`config.mk`:
```
export PLATFORM = ihp-sg13g2
export DESIGN_NAME = int_ctrl
export DESIGN_NICKNAME = d
export VERILOG_FILES = /design/src/rtl/pic_int_pkg.sv /design/src/rtl/edge_det.sv /design/src/rtl/int_ctrl.sv
export SDC_FILE = /design/constraint.sdc
export NUM_CORES = 1
export LEC_CHECK = 0
export BUFFER_PORTS_ARGS = -buffer_cell sg13g2_buf_4
export CORE_AREA = 20 20 83 86
export CTS_CLUSTER_SIZE = 5
export DETAILED_ROUTE_END_ITERATION = 12
export DIE_AREA = 0 0 103 106
export HOLD_SLACK_MARGIN = 0.05
export SLEW_MARGIN = 30
export SYNTH_ARGS = -nofsm -noshare
export SYNTH_HDL_FRONTEND = slang
export SYNTH_HIERARCHICAL = 1
export SYNTH_SLANG_ARGS = --single-unit
```
`constraint.sdc`:
```
create_clock -name clock -period 0.8 [get_ports clock]
set_input_delay 0.12 -clock clock [delete_from_list [all_inputs] [get_ports clock]]
set_output_delay 0.12 -clock clock [all_outputs]
set_load 0.03 [all_outputs]
```
`src/rtl/pic_int_pkg.sv`:
```
// Shared constants and types for the Timer0 interrupt controller.
package pic_int_pkg;

    localparam int unsigned INTCON_W = 8;

    localparam int unsigned GIE_B    = 7;
    localparam int unsigned PEIE_B   = 6;
    localparam int unsigned TMR0IE_B = 5;
    localparam int unsigned INTE_B   = 4;
    localparam int unsigned IOCIE_B  = 3;
    localparam int unsigned TMR0IF_B = 2;
    localparam int unsigned INTF_B   = 1;
    localparam int unsigned IOCIF_B  = 0;

    localparam logic [6:0]  INTCON_ADDR = 7'h0B;
    localparam int unsigned PC_W_DEF    = 15;
    localparam logic [14:0] VECTOR_DEF  = 15'h0004;

    typedef enum logic [1:0] {
        IDLE = 2'd0,
        REQ  = 2'd1,
        ISR  = 2'd2
    } state_t;

endpackage

```
`src/rtl/edge_det.sv`:
```
// Optional synchronizer followed by a selectable rising/falling edge detector.
// Edges are suppressed until the history register holds a post-reset sample.
module edge_det #(
    parameter int unsigned SYNC_STAGES = 0
) (
    input  logic clock,
    input  logic reset,
    input  logic d,
    input  logic edge_sel,
    output logic edge_c
);

    localparam int unsigned VLD_W = SYNC_STAGES + 1;

    logic             s;
    logic             hist_q;
    logic [VLD_W-1:0] vld_q;

    generate
        if (SYNC_STAGES == 0) begin : g_nosync
            assign s = d;
        end else begin : g_sync
            logic [SYNC_STAGES-1:0] sync_q;

            always_ff @(posedge clock or negedge reset) begin
                if (!reset) begin
                    sync_q <= '0;
                end else begin
                    sync_q[0] <= d;
                    for (int i = 1; i < int'(SYNC_STAGES); i++) begin
                        sync_q[i] <= sync_q[i-1];
                    end
                end
            end

            assign s = sync_q[SYNC_STAGES-1];
        end
    endgenerate

    // vld_q marks when hist_q holds a real sample, so a level present at reset release is not an edge
    always_ff @(posedge clock or negedge reset) begin
        if (!reset) begin
            hist_q <= 1'b0;
            vld_q  <= '0;
        end else begin
            hist_q   <= s;
            vld_q[0] <= 1'b1;
            for (int i = 1; i < int'(VLD_W); i++) begin
                vld_q[i] <= vld_q[i-1];
            end
        end
    end

    assign edge_c = vld_q[VLD_W-1] & (edge_sel ? (s & ~hist_q) : (~s & hist_q));

endmodule

```
`src/rtl/int_ctrl.sv`:
```
// INTCON owner and interrupt request/acknowledge FSM downstream of Timer0.
// Optional external INT pin support is enabled by defining INT_PIN_EN.
module int_ctrl
    import pic_int_pkg::*;
#(
    parameter int unsigned     PC_W   = PC_W_DEF,
    parameter logic [PC_W-1:0] VECTOR = PC_W'(VECTOR_DEF)
) (
    input  logic                clock,
    input  logic                reset,
    input  logic                tmr_flag,
    input  logic                intcon_we,
    input  logic [INTCON_W-1:0] intcon_wdata,
    output logic [INTCON_W-1:0] intcon_rdata,
    output logic                irq_req,
    input  logic                irq_ack,
    output logic [PC_W-1:0]     vector_pc,
`ifdef INT_PIN_EN
    input  logic                int_pin,
    input  logic                int_edge,
`endif
    input  logic                retfie
);

    state_t state_q, state_d;
    logic   gie_q, gie_d;
    logic   peie_q, peie_d;
    logic   tmr0ie_q, tmr0ie_d;
    logic   iocie_q, iocie_d;
    logic   tmr0if_q, tmr0if_d;
    logic   irq_req_d;
    logic   pending_c;
    logic   tmr_rise_c;
    logic   inte_r, intf_r;

    edge_det #(.SYNC_STAGES(0)) u_tmr_edge (
        .clock    (clock),
        .reset    (reset),
        .d        (tmr_flag),
        .edge_sel (1'b1),
        .edge_c   (tmr_rise_c)
    );

`ifdef INT_PIN_EN
    logic inte_q, inte_d;
    logic intf_q, intf_d;
    logic int_edge_c;

    edge_det #(.SYNC_STAGES(2)) u_int_edge (
        .clock    (clock),
        .reset    (reset),
        .d        (int_pin),
        .edge_sel (int_edge),
        .edge_c   (int_edge_c)
    );

    assign inte_r = inte_q;
    assign intf_r = intf_q;
`else
    logic unused_wdata;
    assign unused_wdata = intcon_wdata[INTE_B] ^ intcon_wdata[INTF_B];
    assign inte_r = 1'b0;
    assign intf_r = 1'b0;
`endif

    logic unused_iocif;
    assign unused_iocif = intcon_wdata[IOCIF_B];

    assign pending_c = gie_q & ((tmr0ie_q & tmr0if_q) | (inte_r & intf_r));

    // State and INTCON registers
    always_ff @(posedge clock or negedge reset) begin
        if (!reset) begin
            state_q   <= IDLE;
            gie_q     <= 1'b0;
            peie_q    <= 1'b0;
            tmr0ie_q  <= 1'b0;
            iocie_q   <= 1'b0;
            tmr0if_q  <= 1'b0;
            irq_req   <= 1'b0;
            vector_pc <= VECTOR;
`ifdef INT_PIN_EN
            inte_q    <= 1'b0;
            intf_q    <= 1'b0;
`endif
        end else begin
            state_q   <= state_d;
            gie_q     <= gie_d;
            peie_q    <= peie_d;
            tmr0ie_q  <= tmr0ie_d;
            iocie_q   <= iocie_d;
            tmr0if_q  <= tmr0if_d;
            irq_req   <= irq_req_d;
            vector_pc <= VECTOR;
`ifdef INT_PIN_EN
            inte_q    <= inte_d;
            intf_q    <= intf_d;
`endif
        end
    end

    // Software write, then hardware flag sets, then FSM control of GIE (highest priority last)
    always_comb begin
        state_d  = state_q;
        gie_d    = gie_q;
        peie_d   = peie_q;
        tmr0ie_d = tmr0ie_q;
        iocie_d  = iocie_q;
        tmr0if_d = tmr0if_q;
`ifdef INT_PIN_EN
        inte_d   = inte_q;
        intf_d   = intf_q;
`endif

        if (intcon_we) begin
            gie_d    = intcon_wdata[GIE_B];
            peie_d   = intcon_wdata[PEIE_B];
            tmr0ie_d = intcon_wdata[TMR0IE_B];
            iocie_d  = intcon_wdata[IOCIE_B];
            tmr0if_d = intcon_wdata[TMR0IF_B];
`ifdef INT_PIN_EN
            inte_d   = intcon_wdata[INTE_B];
            intf_d   = intcon_wdata[INTF_B];
`endif
        end

        if (tmr_rise_c) begin
            tmr0if_d = 1'b1;
        end
`ifdef INT_PIN_EN
        if (int_edge_c) begin
            intf_d = 1'b1;
        end
`endif

        case (state_q)
            IDLE: begin
                if (retfie) begin
                    gie_d = 1'b1;
                end
                if (pending_c) begin
                    state_d = REQ;
                end
            end
            REQ: begin
                if (retfie) begin
                    gie_d = 1'b1;
                end
                if (irq_ack) begin
                    gie_d   = 1'b0;
                    state_d = ISR;
                end else if (!pending_c) begin
                    state_d = IDLE;
                end
            end
            ISR: begin
                if (retfie) begin
                    gie_d   = 1'b1;
                    state_d = IDLE;
                end
            end
            default: begin
                state_d = IDLE;
            end
        endcase

        irq_req_d = (state_d == REQ);
    end

    assign intcon_rdata = {gie_q, peie_q, tmr0ie_q, inte_r, iocie_q, tmr0if_q, intf_r, 1'b0};

endmodule

```
## After elaboration in Yosys (flattened, before gate mapping)

Index checks and enable logic that the tools add are counted.

| operators by class | value |
|---|---|
| add/subtract/negate cells | 0 |
| multiply operators | 0 |
| divide/modulo/power cells | 0 |
| $lt $le $gt $ge | 0 |
| equal/unequal tests | 3 |
| shift operators | 0 |
| multiplexer cells | 11 |
| bitwise logic cells | 5 |
| reductions and logical operators | 3 |

Operator list:

| kind | count |
|---|---|
| $mux W2 | 4 |
| $pmux W2 S3 | 1 |
| $mux W1 | 5 |
| $and A1 B1 Y1 | 4 |
| $eq A2 B1 Y1 const B | 2 |
| $eq A2 B2 Y1 const B | 1 |
| $logic_not A2 Y1 | 1 |
| $pmux W1 S2 | 1 |
| $reduce_bool A2 Y1 | 1 |
| $reduce_or A2 Y1 | 1 |
| $not A1 Y1 | 1 |

| word-level totals | value |
|---|---|
| register bits after elaboration | 10 |
| latch bits | 0 |
| memory bits (writable) | 0 |
| memory bits (read-only) | 0 |
| input port bits | 14 |
| output and inout bits | 24 |
| logic and storage cells | 31 |
| memories kept | 0 |

## Longest topological paths before layout

| depth | value |
|---|---|
| depth after elaboration | 6 |
| mapped depth | 4 |

## By module

Netlist, hierarchy kept.

By module, submodules not included:

| module | times used | cells an instance | area an instance (um^2) | seq. area each (um^2) |
|---|---|---|---|---|
| int_ctrl | 1 | 48 | 709.4 | 342.9 |
| edge_det | 1 | 7 | 141.5 | 98.0 |

## Least setup slack after synthesis

OpenSTA, ideal clock, no wires.

| timing path | value |
|---|---|
| path kind | flip-flop to flip-flop |
| start | reg irq_req (netlist name) |
| end | reg gie_q |
| arrival | 0.526 ns |
| setup slack | 0.142 ns |
| cell stages (with the launch flop) | 4 |
| buffers on the path | 0 |
| clock period less this slack | 0.658 ns |
| cells stage by stage | dfrbpq_1 > nand2_1 > a221oi_1 > a21oi_1 |

RTL lines:

| element | line | source |
|---|---|---|
| end signal: assignment | int_ctrl.sv:88 | `gie_q <= gie_d;` |
| end: declaration | int_ctrl.sv:26 | `logic gie_q, gie_d;` |

## Worst setup path in the final report

| timing path | value |
|---|---|
| start | reg irq_req |
| end | out irq_req |

RTL lines:

| element | line | source |
|---|---|---|
| start: declaration | int_ctrl.sv:15 | `output logic irq_req,` |
| start signal: assignment | int_ctrl.sv:93 | `irq_req <= irq_req_d;` |

No word-level cell between the ends.

==> results.sh <==
export IMPL_grt_pass1_vias=356
export IMPL_path_cells="buf_4"
export IMPL_slew_headroom_pct=95.33
export IMPL_critical_path_arrival_ns=0.56
export IMPL_worst_clock_skew_ns=0.005732
export IMPL_start_util_pct=22.55
export IMPL_yosys_area_top_type="dfrbpq_1"
export IMPL_post_route_util_pct=29.23
export IMPL_dieHeight_um=106
export IMPL_status="completed"
export IMPL_ant_nets=0
export IMPL_cp_required_ns=0.68
export IMPL_clk_pin_slew_worst_paths_ns=0.06
export IMPL_p_leak_uw=0.1710
export IMPL_cpPeakStageDelay_ns=0.25
export IMPL_postCtsSetupRepairBufs=0
export IMPL_cpMaxStageDelayCell="dfrbpq_1"
export IMPL_p_per_area_nw_per_um2=964.5
export IMPL_worst_hold_path_type="in -> reg"
export IMPL_gp_congestion=0.5046
export IMPL_cts_root_buf="buf_2"
export IMPL_io_buffers=16
export IMPL_antenna_found_initial=0
export IMPL_path_max_fanout=6
export IMPL_rows=16
export IMPL_synthCells=55
export IMPL_insertion_delay_ns=0.16
export IMPL_finalHoldViolCount=0
export IMPL_max_slew_worst_pin_slew_ns=0.1172
export IMPL_grt_max_degree=7
export IMPL_grt_setup_unrepaired="false"
export IMPL_pin_count=38
export IMPL_die_width_um=103
export IMPL_drt_iter0_markers=9
export IMPL_viasPerCell=4.361
export IMPL_grt_use_total_pct=2.466
export IMPL_n_antenna_cell=0
export IMPL_cts_tree="done"
export IMPL_peakVddDrop_v=0.005819
export IMPL_fin_crit_ns=0.6752
export IMPL_drv_slew=0
export IMPL_drive_gt1_share_pct=30.56
export IMPL_drcViolationCount=0
export IMPL_cap_violations=0
export IMPL_syn2layout_area_growth_pct=29.64
export IMPL_ctsLongestPathBuffers=2
export IMPL_drtPass1Iterations=2
export IMPL_ys_ff_latch=9
export IMPL_synth_top_cells_by_area="dfrbpq_1, buf_1, mux2_2"
export IMPL_synth_warnings=4
export IMPL_ys_types=15
export IMPL_finalSetupViolations=0
export IMPL_netlist_area_leader_share_pct=51.82
export IMPL_tns_ns=0
export IMPL_path_buf_inv=1
export IMPL_detail_route_wl_per_cell_um=24.90
export IMPL_core_um2=3774
export IMPL_cp_end_kind="output pin"
export IMPL_final_nets=87
export IMPL_die_area_um2=10920
export IMPL_nWellTaps=0
export IMPL_vias=314
export IMPL_ys_seq_area_share_pct=51.82
export IMPL_cts_made_buffers=3
export IMPL_cp_start_kind="flip-flop"
export IMPL_finalCritPeriodShare_pct=84.40
export IMPL_routed_wl_um=1793
export IMPL_cts_htree_levels=1
export IMPL_fmax_mhz=1481
export IMPL_cp_top_family="flip-flops"
export IMPL_syn_avg_cell_area_um2=15.47
export IMPL_path_class="reg -> out"
export IMPL_drv_fanout=0
export IMPL_grt_pass1_wl_um=2678
export IMPL_clkSinkCount=9
export IMPL_grt_ovfl_total=0
export IMPL_syn_area_um2=851.0
[metrics by stage]
stage / instances / setup slack, ns / power [µW] / hold slack (ns) / cell area (µm²)
floorplan: 73 / 0.1423 / 826.4 / 0.1522 / 981.6
detailed placement: 67 / 0.1746 / 889.4 / 0.2201 / 1054
global placement: 67 / 0.1939 / 885.7 / 0.2172 / 1054
CTS: 72 / 0.1204 / 1065 / 0.09809 / 1103
finish: 72 / 0.1248 / 1064 / 0.1040 / 1103
global route: 72 / 0.08171 / 1107 / 0.09336 / 1103
[power by group]
part	internal (µW)	switching (µW)
clock network	78.3	98.9
logic	89.4	123
registers	650	24.2
[cells in the mapped netlist]
library cell	n
nand4_1	1
a221oi_1	1
nand2_1	1
a22oi_1	2
inv_1	2
dfrbpq_1	9
buf_1	23
nor2b_1	4
nor2_1	2
or2_1	1
mux2_2	3
tielo	1
a21oi_1	2
mux2_1	1
tiehi	2
[what timing repair did]
| item | 4_1_cts | 5_1_grt |
|---|---|---|
| endpoints found under the hold margin | 1 | 0 |
| setup endpoints to repair | 0 | 0 |
| hold buffers | 1 | 0 |
| resized for setup | 0 | 0 |
[state kept, by name, indices dropped and copies added, names as in the netlist]
| register | flops |
|---|---|
| gie_q | 1 |
| iocie_q | 1 |
| u_tmr_edge/hist_q | 1 |
| u_tmr_edge/vld_q | 1 |
| state_q | 1 |
| tmr0if_q | 1 |
| tmr0ie_q | 1 |
| irq_req | 1 |
| peie_q | 1 |
[path summary, 6_finish.rpt]
path	startpoint	end	slack, ns	cells after the start
hold reg to reg	tmr0if_q	irq_req	0.32	2
hold / removal	irq_ack	irq_req	0.10	2
min in group asynchronous	reset	u_tmr_edge/vld_q	0.16	1
setup / recovery	irq_req	irq_req	0.12	1
max in group asynchronous	reset	iocie_q	0.46	2
setup reg to reg	irq_req	gie_q	0.18	3
[layout by cell type, fill, tap and decap left out]
master          n
tielo          17
a221oi_1        1
buf_1           1
a22oi_1         2
buf_4          16
mux2_2          3
a21oi_1         2
or2_1           1
nand4_1         1
nor2b_1         4
inv_1           3
mux2_1          1
dlygate4sd3_1   1
buf_2           3
tiehi           4
nand2_1         1
nor2_1          2
dfrbpq_1        9
[cell type report]
class                   instances  area [µm²]
repair buffers                 18       255.8
flip-flops and latches          9       440.9
tie cells                      21       152.4
clock inverters                 1       5.443
clock buffers                   3       27.22
fillers                       262        2671
multi-input cells              18       210.5
inverters                       2       10.89
[cells by family after synthesis]
family / synth area share, %
mux: 9.169
flops: 51.82
simple gates: 9.169
buf+inv: 20.90
other cells: 2.559
compound gates: 6.388
[routing by layer]
layer	up-vias	global-route usage, %	routed length (µm)
Metal3	2	3.654	680
Metal5	-	0	0
Metal4	0	0	0
Metal1	175	-	-
Metal2	137	6.667	1111
No activity file was read; power rests on OpenSTA's default activity.
